$ cat src/rtl/uart_axi_arbiter_if.sv
// AXI4-lite bus between uart_axi_arbiter (master) and the UART-Lite slave.
// Ports: AR/R read channels, AW/W/B write channels; master and slave modports.
interface uart_axi_arbiter_if;
  logic [3:0]  araddr;
  logic        arvalid;
  logic        arready;
  logic [31:0] rdata;
  logic [1:0]  rresp;
  logic        rvalid;
  logic        rready;
  logic [3:0]  awaddr;
  logic        awvalid;
  logic        awready;
  logic [31:0] wdata;
  logic [3:0]  wstrb;
  logic        wvalid;
  logic        wready;
  logic [1:0]  bresp;
  logic        bvalid;
  logic        bready;

  modport master (
    output araddr, arvalid,
    input  arready,
    input  rdata, rresp, rvalid,
    output rready,
    output awaddr, awvalid,
    input  awready,
    output wdata, wstrb, wvalid,
    input  wready,
    input  bresp, bvalid,
    output bready
  );

  modport slave (
    input  araddr, arvalid,
    output arready,
    output rdata, rresp, rvalid,
    input  rready,
    input  awaddr, awvalid,
    output awready,
    input  wdata, wstrb, wvalid,
    output wready,
    output bresp, bvalid,
    input  bready
  );
endinterface

$ cat src/rtl/uart_axi_arbiter.sv
// Shares one UART-Lite AXI4-lite port between a byte RX client and a word TX client.
// Ports: clk, rstn, rx_req/rx_ack/rx_data, tx_valid/tx_ready/tx_word/tx_done, err, uart_axi (master).
// Status polling is hidden: RX waits for STAT bit0, TX waits for STAT bit3 clear, 4 bytes LSB first.
// Optional macro UART_AXI_ARBITER_RESP_CHECK_EN: sticky err on nonzero rresp/bresp.
module uart_axi_arbiter #(
  parameter int unsigned POLL_GAP  = 4,
  parameter logic [3:0]  STAT_ADDR = 4'h8,
  parameter logic [3:0]  RX_ADDR   = 4'h0,
  parameter logic [3:0]  TX_ADDR   = 4'h4
) (
  input  logic        clk,
  input  logic        rstn,
  input  logic        rx_req,
  output logic        rx_ack,
  output logic [7:0]  rx_data,
  input  logic        tx_valid,
  output logic        tx_ready,
  input  logic [31:0] tx_word,
  output logic        tx_done,
  output logic        err,
  uart_axi_arbiter_if.master uart_axi
);

  typedef enum logic [2:0] {
    IDLE, ST_AR, ST_R, D_AR, D_R, TX_AW, TX_B, GAP
  } state_t;

  localparam logic G_RX = 1'b0;
  localparam logic G_TX = 1'b1;
  localparam logic [15:0] GAP_LAST =
    (POLL_GAP == 0) ? 16'd0 : 16'(POLL_GAP - 1);

  state_t      state, state_nx;
  logic        last_grant;
  logic        pend;
  logic        aw_ok, w_ok;
  logic [1:0]  idx;
  logic [31:0] word;
  logic [7:0]  wbyte;
  logic [15:0] gap_cnt;

  logic rx_want, gnt, gnt_tx;
  logic aw_fin, w_fin, stat_ok;

  // rx_req is still high in the ack cycle; masking it avoids a second read.
  always_comb begin
    rx_want = rx_req & ~rx_ack;
    gnt     = rx_want | pend;
    gnt_tx  = pend & (~rx_want | (last_grant == G_RX));
    aw_fin  = aw_ok | uart_axi.awready;
    w_fin   = w_ok | uart_axi.wready;
    stat_ok = (last_grant == G_RX) ? uart_axi.rdata[0]
                                   : ~uart_axi.rdata[3];
  end

  always_ff @(posedge clk or negedge rstn) begin
    if (!rstn) state <= IDLE;
    else       state <= state_nx;
  end

  always_comb begin
    state_nx = state;
    unique case (state)
      IDLE:  if (gnt) state_nx = ST_AR;
      ST_AR: if (uart_axi.arready) state_nx = ST_R;
      ST_R:
        if (uart_axi.rvalid) begin
          if (!stat_ok)                state_nx = GAP;
          else if (last_grant == G_RX) state_nx = D_AR;
          else                         state_nx = TX_AW;
        end
      D_AR:  if (uart_axi.arready) state_nx = D_R;
      D_R:   if (uart_axi.rvalid) state_nx = IDLE;
      TX_AW: if (aw_fin && w_fin) state_nx = TX_B;
      TX_B:  if (uart_axi.bvalid) state_nx = IDLE;
      GAP:   if (gap_cnt == GAP_LAST) state_nx = IDLE;
    endcase
  end

  always_comb begin
    uart_axi.arvalid = (state == ST_AR) || (state == D_AR);
    uart_axi.araddr  = ((state == D_AR) || (state == D_R))
                       ? RX_ADDR : STAT_ADDR;
    uart_axi.rready  = (state == ST_R) || (state == D_R);
    uart_axi.awvalid = (state == TX_AW) && !aw_ok;
    uart_axi.wvalid  = (state == TX_AW) && !w_ok;
    uart_axi.awaddr  = ((state == TX_AW) || (state == TX_B))
                       ? TX_ADDR : STAT_ADDR;
    uart_axi.wdata   = {24'b0, wbyte};
    uart_axi.wstrb   = 4'h1;
    uart_axi.bready  = (state == TX_B);
  end

  always_ff @(posedge clk or negedge rstn) begin
    if (!rstn) begin
      last_grant <= G_TX;
      pend       <= 1'b0;
      aw_ok      <= 1'b0;
      w_ok       <= 1'b0;
      idx        <= 2'd0;
      word       <= 32'd0;
      wbyte      <= 8'd0;
      gap_cnt    <= 16'd0;
      rx_ack     <= 1'b0;
      rx_data    <= 8'd0;
      tx_ready   <= 1'b1;
      tx_done    <= 1'b0;
    end else begin
      rx_ack  <= 1'b0;
      tx_done <= 1'b0;
      if (tx_valid && tx_ready) begin
        word     <= tx_word;
        pend     <= 1'b1;
        tx_ready <= 1'b0;
      end
      if (state == IDLE && gnt)
        last_grant <= gnt_tx ? G_TX : G_RX;
      if (state == ST_R && uart_axi.rvalid && stat_ok &&
          last_grant == G_TX)
        wbyte <= word[{idx, 3'b000} +: 8];
      if (state == TX_AW) begin
        if (aw_fin && w_fin) begin
          aw_ok <= 1'b0;
          w_ok  <= 1'b0;
        end else begin
          if (uart_axi.awready) aw_ok <= 1'b1;
          if (uart_axi.wready)  w_ok  <= 1'b1;
        end
      end
      if (state == D_R && uart_axi.rvalid) begin
        rx_data <= uart_axi.rdata[7:0];
        rx_ack  <= 1'b1;
      end
      if (state == TX_B && uart_axi.bvalid) begin
        idx <= idx + 2'd1;
        if (idx == 2'd3) begin
          pend     <= 1'b0;
          tx_done  <= 1'b1;
          tx_ready <= 1'b1;
        end
      end
      gap_cnt <= (state == GAP) ? gap_cnt + 16'd1 : 16'd0;
    end
  end

`ifdef UART_AXI_ARBITER_RESP_CHECK_EN
  always_ff @(posedge clk or negedge rstn) begin
    if (!rstn)
      err <= 1'b0;
    else if ((uart_axi.rready && uart_axi.rvalid &&
              uart_axi.rresp != 2'b00) ||
             (uart_axi.bready && uart_axi.bvalid &&
              uart_axi.bresp != 2'b00))
      err <= 1'b1;
  end
  logic unused_bits;
  assign unused_bits = &{1'b0, uart_axi.rdata[31:8]};
`else
  assign err = 1'b0;
  logic unused_bits;
  assign unused_bits = &{1'b0, uart_axi.rdata[31:8],
                         uart_axi.rresp, uart_axi.bresp};
`endif

endmodule
$ cat src/flat_wrapper.sv
// flat-port wrapper written by rule: the top's interface ports become plain ports
module uart_axi_arbiter_flat 
#(
  parameter int unsigned POLL_GAP  = 4,
  parameter logic [3:0]  STAT_ADDR = 4'h8,
  parameter logic [3:0]  RX_ADDR   = 4'h0,
  parameter logic [3:0]  TX_ADDR   = 4'h4
)
  (clk, rstn, rx_req, rx_ack, rx_data, tx_valid, tx_ready, tx_word, tx_done, err, uart_axi_araddr, uart_axi_arvalid, uart_axi_arready, uart_axi_rdata, uart_axi_rresp, uart_axi_rvalid, uart_axi_rready, uart_axi_awaddr, uart_axi_awvalid, uart_axi_awready, uart_axi_wdata, uart_axi_wstrb, uart_axi_wvalid, uart_axi_wready, uart_axi_bresp, uart_axi_bvalid, uart_axi_bready);
  uart_axi_arbiter_if uart_axi_i ();
  input  logic clk;
  input  logic rstn;
  input  logic rx_req;
  output logic rx_ack;
  output logic [7:0] rx_data;
  input  logic tx_valid;
  output logic tx_ready;
  input  logic [31:0] tx_word;
  output logic tx_done;
  output logic err;
  output wire logic [$bits(uart_axi_i.araddr)-1:0] uart_axi_araddr;
  output wire logic [$bits(uart_axi_i.arvalid)-1:0] uart_axi_arvalid;
  input wire logic [$bits(uart_axi_i.arready)-1:0] uart_axi_arready;
  input wire logic [$bits(uart_axi_i.rdata)-1:0] uart_axi_rdata;
  input wire logic [$bits(uart_axi_i.rresp)-1:0] uart_axi_rresp;
  input wire logic [$bits(uart_axi_i.rvalid)-1:0] uart_axi_rvalid;
  output wire logic [$bits(uart_axi_i.rready)-1:0] uart_axi_rready;
  output wire logic [$bits(uart_axi_i.awaddr)-1:0] uart_axi_awaddr;
  output wire logic [$bits(uart_axi_i.awvalid)-1:0] uart_axi_awvalid;
  input wire logic [$bits(uart_axi_i.awready)-1:0] uart_axi_awready;
  output wire logic [$bits(uart_axi_i.wdata)-1:0] uart_axi_wdata;
  output wire logic [$bits(uart_axi_i.wstrb)-1:0] uart_axi_wstrb;
  output wire logic [$bits(uart_axi_i.wvalid)-1:0] uart_axi_wvalid;
  input wire logic [$bits(uart_axi_i.wready)-1:0] uart_axi_wready;
  input wire logic [$bits(uart_axi_i.bresp)-1:0] uart_axi_bresp;
  input wire logic [$bits(uart_axi_i.bvalid)-1:0] uart_axi_bvalid;
  output wire logic [$bits(uart_axi_i.bready)-1:0] uart_axi_bready;
  assign uart_axi_araddr = uart_axi_i.araddr;
  assign uart_axi_arvalid = uart_axi_i.arvalid;
  assign uart_axi_i.arready = uart_axi_arready;
  assign uart_axi_i.rdata = uart_axi_rdata;
  assign uart_axi_i.rresp = uart_axi_rresp;
  assign uart_axi_i.rvalid = uart_axi_rvalid;
  assign uart_axi_rready = uart_axi_i.rready;
  assign uart_axi_awaddr = uart_axi_i.awaddr;
  assign uart_axi_awvalid = uart_axi_i.awvalid;
  assign uart_axi_i.awready = uart_axi_awready;
  assign uart_axi_wdata = uart_axi_i.wdata;
  assign uart_axi_wstrb = uart_axi_i.wstrb;
  assign uart_axi_wvalid = uart_axi_i.wvalid;
  assign uart_axi_i.wready = uart_axi_wready;
  assign uart_axi_i.bresp = uart_axi_bresp;
  assign uart_axi_i.bvalid = uart_axi_bvalid;
  assign uart_axi_bready = uart_axi_i.bready;
  uart_axi_arbiter #(.POLL_GAP(POLL_GAP), .STAT_ADDR(STAT_ADDR), .RX_ADDR(RX_ADDR), .TX_ADDR(TX_ADDR)) u_core (.clk(clk), .rstn(rstn), .rx_req(rx_req), .rx_ack(rx_ack), .rx_data(rx_data), .tx_valid(tx_valid), .tx_ready(tx_ready), .tx_word(tx_word), .tx_done(tx_done), .err(err), .uart_axi(uart_axi_i));
endmodule
$ cat config.mk
export PLATFORM = asap7
export DESIGN_NAME = uart_axi_arbiter_flat
export DESIGN_NICKNAME = d
export VERILOG_FILES = /design/src/rtl/uart_axi_arbiter_if.sv /design/src/rtl/uart_axi_arbiter.sv /design/src/flat_wrapper.sv
export SDC_FILE = /design/constraint.sdc
export NUM_CORES = 1
export LEC_CHECK = 0
export ABC_AREA = 1
export BUFFER_PORTS_ARGS = -buffer_cell BUFx3_ASAP7_75t_R
export CORE_ASPECT_RATIO = 1.1
export CORE_MARGIN = 1.5
export CORE_UTILIZATION = 37
export CORNER = TC
export CTS_CLUSTER_DIAMETER = 10
export DETAILED_ROUTE_END_ITERATION = 7
export GPL_TIMING_DRIVEN = 0
export HOLD_SLACK_MARGIN = 2.0
export PLACE_DENSITY = 0.61
export SYNTH_ARGS = -nofsm -noshare
export SYNTH_HDL_FRONTEND = slang
export SYNTH_SLANG_ARGS = --single-unit
export TNS_END_PERCENT = 50
$ cat constraint.sdc
# times in ps, capacitances in fF
create_clock -name clk -period 240 [get_ports clk]
set_input_delay 72 -clock clk [delete_from_list [all_inputs] [get_ports clk]]
set_output_delay 72 -clock clk [all_outputs]
set_load 1 [all_outputs]
==> metrics.txt, run 1 <==
Fillers=961; RSZ-0062 raised after global routing=true; area of the multi-input gates=27.08 um2; Top delay family on crit path=buffers and inverters; setup TNS=-1203 ps; FMAX=3168 MHz; DP Cell Count=742; Reg2Reg Depth=11; crit path time final=315.6 ps; cell taking the most area after synthesis=DFFASRHQNx1; core area=168.4 um2; synth top area cells=DFFASRHQNx1 45%, NOR2x1 9.5%, AO21x1 7.4%; Slew HR=0.2378; Avg WL per Cell=1.716 um; area delta synth->final=34.31%; worst vdd rail ir drop=5.615 mV; root buffer cell=BUFx4; GRT Total Usage=0.06461; Initial Util=0.3778; Total Wirelength=1368 um; Yosys warnings=1; clock share of power=0.156; Detail Route M3 WL=673 um; sequential cell area=28.81 um2; count of final hold-check violations=0; Int Power=1.163 mW; hold path cells=2; Nets=769; # port buffers=75; Ant. Diodes=0; critical path class=reg2out; post-route ant nets=0; worst slew pin tran=243.9 ps; Syn Area/Cell=0.1386 um2; Die ar.=259.7 um2; gpl congestion=0.5330; H-tree Lvls=3; Fin Clk Skew=3.906 ps; Clk Latency, worst-skew pair=64 ps; Clock transition at path regs=24 ps; Worst path max stage delay=65 ps; PwrDens=21380 mW/mm2; M4 wire length=91 um; Post-Layout Cell Count=797; Post-Syn Area=63.61 um2; Die Y=16.75 um; Critical Path RT=168 ps; Post-DP Area=78.16 um2; post-route cell area=85.44 um2; hold slack=24.32 ps; P_sw=664.0 uW; DP HPWL=1010 um; FF+latch count, synth=76; M2 Wirelength=512 um; CP Launch Type=flop; first drt pass iteration count=3; Final period util=1.315; Yosys top cell area share=0.4529; setup ws final=-75.65 ps; # DRC=0; CP cell instances=BUFx12 -> BUFx12f -> AND2x4 -> NAND2x2 -> NAND2x1 -> BUFx3; Maximum Capacitance Violations=0; Max Root-Sink Buffers=2; Post-synth top cells=76 x DFFASRHQNx1, 69 x NOR2x1, 67 x INVx1, 54 x AO21x1, 44 x BUFx2; most frequent cell after synthesis=DFFASRHQNx1; final core occ=0.5074; placement row count=50; Overflow after GRT=0; global-route wire length before repair=2176 um; Iteration-0 DRC Markers=108; Ports=138; cts-stage hold buffer count=0; number of global-route vias before repair=4398; slowest CP cell=DFFASRHQNx1; DR vias/cell=5.630; fraction of layout cells with a size suffix above 1=0.3357; prevailing post-synth register cell=DFFASRHQNx1; Sink Count=76; CP arrival=244 ps; Levels on crit path=6; Vias=4487; Sw Ratio=0.3635; combinational fraction of design power=0.490; failing checks=negative setup slack; sequential share of power=0.354; cts bufs inserted=9; Async SR Flop Fraction=1.000; largest net degree at the start of global routing=77; final setup vio count=27; CTS tree=built; sequential-to-total area share from yosys stat=0.4529; status=finished with violations; CP bufs+invs=3; worst min path class=in2reg; fin. max-slew vios=0; number of library cell types mapped by synthesis=34; Die Wd=15.50 um; leakage=69.05 nW; Critical Path Sink Type=primary output; crit-path max FO=4; Cells after Synth=459
-- logic make-up after synthesis --
kind of cell / share of synthesized area
AOI/OAI and AO/OA: 0.1827
xor gates and xnor gates: 0.005042
buffers and inverters: 0.1334
DFF: 0.4529
other: 0.001375
and+or+nand+nor: 0.2246
-- sequential cells by signal, indices dropped and copies added, names as in the netlist --
| signal | flops |
|---|---|
| u_core.gap_cnt | 16 |
| u_core.rx_data | 8 |
| u_core.idx | 2 |
| u_core.w_ok | 1 |
| u_core.last_grant | 1 |
| u_core.tx_ready | 1 |
| u_core.rx_ack | 1 |
| u_core.word | 32 |
| u_core.tx_done | 1 |
| u_core.wbyte | 8 |
| u_core.aw_ok | 1 |
| u_core.pend | 1 |
| u_core.state | 3 |
-- power groups by stage --
stage | Clock, mW | Sequential [mW] | Combinational (mW)
finish | 0.285 | 0.647 | 0.895
global route | 0.299 | 0.657 | 0.942
CTS | 0.289 | 0.647 | 0.855
detailed placement | 0 | 0.657 | 0.770
global placement | 0 | 0.656 | 0.765
floorplan | 0 | 0.641 | 0.617
-- per-layer routing --
layer,vias up,global-route usage
M1,1769,-
M2,2406,0.1352
M3,220,0.1309
M4,90,0.01747
M5,2,0.03205
M6,0,0
M7,-,0
-- metrics by stage --
stage	power [mW]	worst slack, ps
after CTS	1.791	-81.12
after detailed placement	1.427	-21.93
final	1.827	-75.65
after global routing	1.898	-84.37
after global placement	1.421	-21.48
after floorplan	1.258	-0.4518
-- path summary, 6_finish.rpt --
path                                             start                             to  slack (ps)
setup / recovery           u_core.state[0]$_DFFE_PN0P_                uart_axi_rready         -76
hold / removal                             tx_word[29]    u_core.word[29]$_DFFE_PN0P_          24
setup reg to reg           u_core.state[0]$_DFFE_PN0P_    u_core.wbyte[5]$_DFFE_PN0P_         -65
hold reg to reg            u_core.wbyte[6]$_DFFE_PN0P_    u_core.wbyte[6]$_DFFE_PN0P_          59
max in group asynchronous                         rstn  u_core.last_grant$_DFFE_PN1P_         100
min in group asynchronous                         rstn    u_core.word[11]$_DFFE_PN0P_          45
-- cells in the final DEF (no fill, tap or decap), types with 3 or more instances in the layout --
master       netlist  final
AO22x1             9      9
NAND2x2            8      9
AND3x1            12     10
OAI22x1            3      3
NOR2x1            69     63
NOR2x2             6     12
NOR3x1             6      6
OA21x2             6      6
BUFx12f            3      3
DFFASRHQNx1       76     76
NAND2x1           23     22
AO21x1            54     54
BUFx3              0     96
NAND3x1            6      5
TIELOx1            1     33
BUFx10             0      3
BUFx6f             7     22
BUFx2             44     45
OAI21x1           14     14
AOI21x1           10     10
INVx2              2      4
BUFx4              0      9
AND2x4             1      4
OR3x1              4      4
INVx1             67     65
TIEHIx1            1     77
AOI22x1            9      9
-- cell type report --
cell class,instances,share of cell area
well taps,100,0.03413
clock inverters,1,0.001195
repair buffers,116,0.1348
flip-flops and latches,76,0.3372
clock buffers,15,0.02287
multi-input cells,254,0.3169
plain buffers,52,0.05461
tie cells,110,0.05631
inverters,73,0.04198
-- what timing repair did --
item,in CTS,in global routing
setup buffers,28,14
pin swaps,9,18
hold endpoints to repair,0,0
gates resized for setup,26,21
setup endpoints to repair,26,61
gates cloned,0,1
(Power assumes the default switching activity.)
==> run 2: changes to the inputs <==
--- a/config.mk
+++ b/config.mk
@@ -15,7 +15,7 @@
 export DETAILED_ROUTE_END_ITERATION = 7
 export GPL_TIMING_DRIVEN = 0
 export HOLD_SLACK_MARGIN = 2.0
-export PLACE_DENSITY = 0.61
+export PLACE_DENSITY = 0.74
 export SYNTH_ARGS = -nofsm -noshare
 export SYNTH_HDL_FRONTEND = slang
 export SYNTH_SLANG_ARGS = --single-unit
==> run 2 against run 1 <==
The run still ends with negative setup slack unresolved. Sequential cell count did not move. Count of clock-buffer cells in the layout fell by 1. Global-route usage about the same. Critical path depth is 1 higher. Clock skew rose by 0.77 ps.
==> metrics.txt, run 2 (synthesis gave the netlist of run 1 again) <==
Final period util=1.354 (was 1.315); area delta synth->final=32.55% (was 34.31%); # DRC=0 (unchanged); core area=168.4 um2 (unchanged); crit-path max FO=4 (unchanged); DP HPWL=1046 um (was 1010 um); # port buffers=75 (unchanged); global-route wire length before repair=2136 um (was 2176 um); Clk Latency, worst-skew pair=65 ps (was 64 ps); placement row count=50 (unchanged); Nets=765 (was 769); number of flip-flops in the largest register=32 (unchanged); Fin Clk Skew=4.680 ps (was 3.906 ps); FMAX=3076 MHz (was 3168 MHz); Reg with most FFs=u_core.word (unchanged); post-route ant nets=0 (unchanged); commonest non-fill, non-tap cell in the layout=BUFx3 (unchanged); count of final hold-check violations=0 (unchanged); Fillers=830 (was 961); Sink Count=76 (unchanged); Clock transition at path regs=24 ps (about the same); CP Launch Type=flop (unchanged); worst slew pin tran=253.6 ps (was 243.9 ps); PwrDens=20870 mW/mm2 (was 21380 mW/mm2); DR vias/cell=5.793 (was 5.630); Die ar.=259.7 um2 (unchanged); number of global-route vias before repair=4285 (was 4398); Avg WL per Cell=1.739 um (was 1.716 um); failing checks=negative setup slack (unchanged); Max Root-Sink Buffers=2 (unchanged); Total Wirelength=1377 um (was 1368 um); largest net degree at the start of global routing=77 (unchanged); CTS tree=built (unchanged); Ant. Diodes=0 (unchanged); status=finished with violations (unchanged); Reg2Reg Depth=11 (unchanged); CP arrival=253 ps (was 244 ps); fraction of layout cells with a size suffix above 1=0.3280 (was 0.3357); RSZ-0062 raised after global routing=true (unchanged); hold slack=23.41 ps (was 24.32 ps); Critical Path Sink Type=primary output (unchanged); Post-Place Worst Slack=-25.56 ps (was -21.93 ps); Vias=4588 (was 4487); Ports=138 (unchanged); Slew HR=0.2075 (was 0.2378); fin. max-slew vios=0 (unchanged); Initial Util=0.3778 (unchanged); hold path cells=2 (unchanged); Die Y=16.75 um (unchanged); Critical Path RT=168 ps (about the same); register-to-register setup slack=-52 ps (was -65 ps); critical path class=reg2out (unchanged); reg2reg end=u_core.tx_ready$_DFF_PN1_ (was u_core.wbyte[5]$_DFFE_PN0P_); Maximum Capacitance Violations=0 (unchanged); cts-stage hold buffer count=0 (unchanged); Worst R2R Start=u_core.state[2]$_DFFE_PN0P_ (was u_core.state[0]$_DFFE_PN0P_); crit path time final=325.0 ps (was 315.6 ps); leakage=66.73 nW (was 69.05 nW); Overflow after GRT=0 (unchanged); root buffer cell=BUFx4 (unchanged); cts bufs inserted=9 (unchanged); Top Registers=u_core.word x32, u_core.gap_cnt x16 (unchanged); final setup vio count=30 (was 27); Hold Path End=u_core.word[30]$_DFFE_PN0P_ (was u_core.word[29]$_DFFE_PN0P_); gpl congestion=0.5637 (was 0.5330); setup ws final=-85.05 ps (was -75.65 ps); most frequent cells in the layout=101 x BUFx3, 77 x TIEHIx1, 76 x DFFASRHQNx1 (was 96 x BUFx3, 77 x TIEHIx1, 76 x DFFASRHQNx1); first drt pass iteration count=4 (was 3); Min-Delay Startpoint=tx_word[30] (was tx_word[29]); worst min path class=in2reg (unchanged); Die Wd=15.50 um (unchanged); GRT Total Usage=0.06423 (was 0.06461); worst vdd rail ir drop=5.434 mV (was 5.615 mV); H-tree Lvls=3 (unchanged); Iteration-0 DRC Markers=79 (was 108)
## run 2: cell type report
cell class | instances | area (um2) | share of cell area
Buffer | 52 | 4.695 | 0.05568
Clock buffer | 14 | 1.589 | 0.01885
Clock inverter | 1 | 0.07290 | 0.0008646
Inverter | 73 | 3.616 | 0.04288
Multi-Input combinational cell | 254 | 27.16 | 0.3222
Sequential cell | 76 | 28.81 | 0.3417
Tap cell | 100 | 2.916 | 0.03458
Tie cell | 110 | 4.811 | 0.05706
Timing Repair Buffer | 112 | 10.64 | 0.1262
## run 2: worst max-delay path, cell delays in order, from the launching register on
cell and delay (ps):
DFFASRHQNx1 62, BUFx12 31, INVx8 8, AND3x1 26
BUFx6f 20, NOR2x2 14, INVx2 9, BUFx3 16
## run 2: what timing repair did
action,in CTS,in global routing
endpoints found under the setup margin,27,59
gates cloned,0,0
pin swaps,14,12
resized for setup,18,14
setup buffers,19,21
## run 2: worst max path at each step
stage	start	end	slack, ps	cells after the start
finish	u_core.state[2]$_DFFE_PN0P_	uart_axi_awaddr[2]	-85	7
floorplan	u_core.state[0]$_DFFE_PN0P_	u_core.wbyte[5]$_DFFE_PN0P_	-0.5	8
global placement	u_core.state[0]$_DFFE_PN0P_	uart_axi_awaddr[2]	-25	7
global route	u_core.state[2]$_DFFE_PN0P_	uart_axi_awaddr[2]	-98	7
detailed placement	u_core.state[2]$_DFFE_PN0P_	uart_axi_awaddr[2]	-26	7
CTS	u_core.state[2]$_DFFE_PN0P_	uart_axi_awaddr[2]	-86	7
## run 2: power breakdown
| group | internal [mW] | switching, mW | total (mW) |
|---|---|---|---|
| clock | 0.119 | 0.124 | 0.242 |
| combinational | 0.450 | 0.422 | 0.872 |
| sequential | 0.541 | 0.105 | 0.645 |
| total | 1.11 | 0.650 | 1.76 |
## run 2: stage by stage
step           cells  utilization  total power [mW]  TNS [ps]  instance area (um2)
2_1_floorplan    567            -             1.258    -2.105                68.69
3_3_place_gp     742       0.4642             1.422    -472.6                78.16
3_5_place_dp     742       0.4642             1.432    -534.4                78.16
4_1_cts          775       0.4877             1.724    -958.6                82.13
5_1_grt          792       0.5007             1.832     -1555                84.32
6_report         792       0.5007             1.760     -1212                84.32
## run 2: routing by layer
| layer | wire, um | vias up | track usage |
|---|---|---|---|
| M4 | 117 | 80 | 0.02194 |
| M5 | 74 | 0 | 0.02598 |
| M6 | 0 | 0 | 0 |
| M2 | 490 | 2466 | 0.1358 |
| M1 | - | 1760 | - |
| M7 | 0 | - | 0 |
| M3 | 694 | 282 | 0.1297 |
==> run 3: changes to the inputs <==
--- a/config.mk
+++ b/config.mk
@@ -5,7 +5,6 @@
 export SDC_FILE = /design/constraint.sdc
 export NUM_CORES = 1
 export LEC_CHECK = 0
-export ABC_AREA = 1
 export BUFFER_PORTS_ARGS = -buffer_cell BUFx3_ASAP7_75t_R
 export CORE_ASPECT_RATIO = 1.1
 export CORE_MARGIN = 1.5
@@ -15,7 +14,7 @@
 export DETAILED_ROUTE_END_ITERATION = 7
 export GPL_TIMING_DRIVEN = 0
 export HOLD_SLACK_MARGIN = 2.0
-export PLACE_DENSITY = 0.74
+export PLACE_DENSITY = 0.75
 export SYNTH_ARGS = -nofsm -noshare
 export SYNTH_HDL_FRONTEND = slang
 export SYNTH_SLANG_ARGS = --single-unit
==> run 3 against run 2 <==
The run still ends with negative setup slack unresolved. Cell area is 6.5% lower. Sequential cell count did not move. Critical path depth is 2 lower. Sequential share of layout area up 2.4 points. First-iteration DRC count increased by 37%. Fmax grew 2.4%. Sequential power increased by 1%. Largest cell class unchanged. Largest power group unchanged.
==> metrics.txt, run 3 <==
post-route cell area=78.83 um2 (was 84.32 um2); H-tree Lvls=3 (unchanged); combinational fraction of design power=0.492 (was 0.496); count of final hold-check violations=0 (unchanged); Post-Syn Area=57.30 um2 (was 63.61 um2); Top delay family on crit path=flip-flops (was buffers and inverters); sequential cell area=28.81 um2 (unchanged); failing checks=negative setup slack (unchanged); Fin Clk Skew=4.607 ps (was 4.680 ps); crit-path max FO=3 (was 4); prevailing post-synth register cell=DFFASRHQNx1 (unchanged); RSZ-0062 raised after global routing=true (unchanged); crit path time final=317.4 ps (was 325.0 ps); M2 Wirelength=457 um (was 490 um); Avg WL per Cell=1.706 um (was 1.739 um); setup ws final=-77.42 ps (was -85.05 ps); Die Y=16.05 um (was 16.75 um); Post-DP Area=71.72 um2 (was 78.16 um2); Clock transition at path regs=27 ps (was 24 ps); Syn Area/Cell=0.1391 um2 (was 0.1386 um2); Ports=138 (unchanged); Total Wirelength=1252 um (was 1377 um); Async SR Flop Fraction=1.000 (unchanged); Critical Path Sink Type=primary output (unchanged); DR vias/cell=5.838 (was 5.793); Die ar.=238.6 um2 (was 259.7 um2); cts bufs inserted=9 (unchanged); global-route wire length before repair=2002 um (was 2136 um); # port buffers=75 (unchanged); sequential-to-total area share from yosys stat=0.5028 (was 0.4529); Clk Latency, worst-skew pair=65 ps (about the same); synth top area cells=DFFASRHQNx1 50%, AO21x1 7.9%, BUFx2 6.7% (was DFFASRHQNx1 45%, NOR2x1 9.5%, AO21x1 7.4%); Detail Route M3 WL=626 um (was 694 um); Post-Place Worst Slack=-71.11 ps (was -25.56 ps); DP HPWL=962.5 um (was 1046 um); Fillers=798 (was 830); Yosys warnings=1 (unchanged); Critical Path RT=168 ps (about the same); number of flip-flops in the largest register=32 (unchanged); PwrDens=22560 mW/mm2 (was 20870 mW/mm2); GRT Total Usage=0.06444 (was 0.06423); largest net degree at the start of global routing=77 (unchanged); Yosys top cell area share=0.5028 (was 0.4529); most frequent cells in the layout=97 x BUFx3, 77 x TIEHIx1, 76 x DFFASRHQNx1 (was 101 x BUFx3, 77 x TIEHIx1, 76 x DFFASRHQNx1); slowest CP cell=DFFASRHQNx1 (unchanged); Slew HR=0.1798 (was 0.2075); Iteration-0 DRC Markers=108 (was 79); CTS tree=built (unchanged); commonest non-fill, non-tap cell in the layout=BUFx3 (unchanged); Die Wd=14.87 um (was 15.50 um); # DRC=0 (unchanged); clock share of power=0.141 (was 0.138); GRT M3 Usage=0.1308 (was 0.1297); final setup vio count=40 (was 30); M4 Use GR=0.01922 (was 0.02194); FF+latch count, synth=76 (unchanged); placement row count=47 (was 50); critical path class=reg2out (unchanged); area delta synth->final=37.58% (was 32.55%); GR Util M2=0.1382 (was 0.1358); leakage=62.42 nW (was 66.73 nW); worst min path class=in2reg (unchanged); first drt pass iteration count=4 (unchanged); Tot Pwr=1.779 mW (was 1.760 mW); Sw Ratio=0.3564 (was 0.3696); CP cell instances=BUFx6f -> OR3x2 -> NAND2x2 -> INVx1 -> BUFx3 (was BUFx12 -> INVx8 -> AND3x1 -> BUFx6f -> NOR2x2 -> INVx2 -> BUFx3); sequential share of power=0.367 (about the same); core area=150.1 um2 (was 168.4 um2); Sink Count=76 (unchanged); Ant. Diodes=0 (unchanged); fraction of layout cells with a size suffix above 1=0.3734 (was 0.3280); P_sw=634.1 uW (was 650.5 uW); M4 wire length=103 um (was 117 um); post-route ant nets=0 (unchanged); fin. max-slew vios=0 (unchanged); Worst path max stage delay=73 ps (was 62 ps); grt peak-use layer=M2 (unchanged); Initial Util=0.3818 (was 0.3778); final core occ=0.5253 (was 0.5007); Post-synth top cells=76 x DFFASRHQNx1, 53 x BUFx2, 52 x AO21x1, 48 x INVx1, 35 x NOR2x1 (was 76 x DFFASRHQNx1, 69 x NOR2x1, 67 x INVx1, 54 x AO21x1, 44 x BUFx2); Int Power=1.145 mW (was 1.109 mW); root buffer cell=BUFx4 (unchanged); Final period util=1.323 (was 1.354); Max Root-Sink Buffers=2 (unchanged); Cells after Synth=412 (was 459); CP arrival=245 ps (was 253 ps); Reg with most FFs=u_core.word (unchanged); Vias=4285 (was 4588); most frequent cell after synthesis=DFFASRHQNx1 (unchanged); gpl congestion=0.5423 (was 0.5637); number of global-route vias before repair=3988 (was 4285); CP Launch Type=flop (unchanged); status=finished with violations (unchanged); Overflow after GRT=0 (unchanged); number of library cell types mapped by synthesis=28 (was 34); cell taking the most area after synthesis=DFFASRHQNx1 (unchanged); Maximum Capacitance Violations=0 (unchanged); worst slew pin tran=262.5 ps (was 253.6 ps); Nets=712 (was 765); Top Registers=u_core.word x32, u_core.gap_cnt x16 (unchanged); CP bufs+invs=3 (was 5); area of the multi-input gates=23.24 um2 (was 27.16 um2); FMAX=3150 MHz (was 3076 MHz); worst vdd rail ir drop=5.438 mV (was 5.434 mV)
## run 3: cell types whose count changed in the layout (fill, tap and decap cells not counted), moves of 6 or more
cell,delta
AO22x1,-9
OA211x2,+18
OAI21x1,-9
AND4x1,+6
AND3x1,+11
INVx1,-20
OR3x1,+8
NOR3x1,-6
NOR2x1,-32
AND2x2,+16
NOR2x2,-8
NAND2x2,-8
AOI22x1,-8
## run 3: metal layers
| metal | share of wire | vias up |
|---|---|---|
| M1 | - | 1651 |
| M5 | 0.050 | 0 |
| M4 | 0.082 | 66 |
| M3 | 0.50 | 296 |
| M2 | 0.37 | 2272 |
| M7 | 0 | - |
| M6 | 0 | 0 |
## run 3: cell type report
| cell class | instances | area share |
|---|---|---|
| Inverter | 49 | 0.02867 |
| Sequential cell | 76 | 0.3655 |
| Buffer | 52 | 0.05826 |
| Clock buffer | 10 | 0.01424 |
| Tap cell | 94 | 0.03477 |
| Timing Repair Buffer | 105 | 0.1269 |
| Multi-Input combinational cell | 232 | 0.2948 |
| Tie cell | 110 | 0.06103 |
| Clock inverter | 6 | 0.01591 |
## run 3: final timing paths
check	cells past startpoint	slack [ps]	from	to
worst min-delay path	2	22	tx_word[5]	u_core.word[5]$_DFFE_PN0P_
worst min register to register	1	56	u_core.wbyte[4]$_DFFE_PN0P_	u_core.wbyte[4]$_DFFE_PN0P_
min in group asynchronous	1	35	rstn	u_core.state[0]$_DFFE_PN0P_
worst max register to register	8	-54	u_core.state[2]$_DFFE_PN0P_	u_core.state[0]$_DFFE_PN0P_
worst max-delay path	5	-77	u_core.state[1]$_DFFE_PN0P_	uart_axi_awaddr[3]
max in group asynchronous	1	77	rstn	u_core.tx_ready$_DFF_PN1_
## run 3: cell families (layout without fill, tap and decap cells)
| kind of cell | after synthesis | in the layout | share of synthesized area |
|---|---|---|---|
| AO/OA/AOI/OAI | 93 | 93 | 0.1641 |
| XOR/XNOR | 6 | 6 | 0.01679 |
| buffers and inverters | 102 | 222 | 0.1051 |
| flip-flops | 76 | 76 | 0.5028 |
| other | 2 | 110 | 0.001527 |
| AND/OR/NAND/NOR | 133 | 133 | 0.2097 |
## run 3: per-stage QoR
stage	setup TNS [ps]	cells	hold WS, ps
after floorplan	-219.7	520	45.33
after global placement	-566.8	689	58.22
after detailed placement	-680.9	689	58.39
after CTS	-1189	725	19.92
after global routing	-1528	734	16.92
final	-1163	734	21.70
## run 3: power groups by stage
stage	combinational, mW	sequential [mW]	clock [mW]
6_report	0.876	0.652	0.251
5_1_grt	0.921	0.663	0.265
4_1_cts	0.832	0.652	0.254
3_5_place_dp	0.745	0.665	0
3_3_place_gp	0.735	0.663	0
2_1_floorplan	0.575	0.650	0
## run 3: timing repair
item	CTS	global route
hold buffers	0	0
setup buffers	21	10
endpoints found under the hold margin	0	0
setup endpoints to repair	46	78
gates resized for setup	33	19
pin swaps	24	20
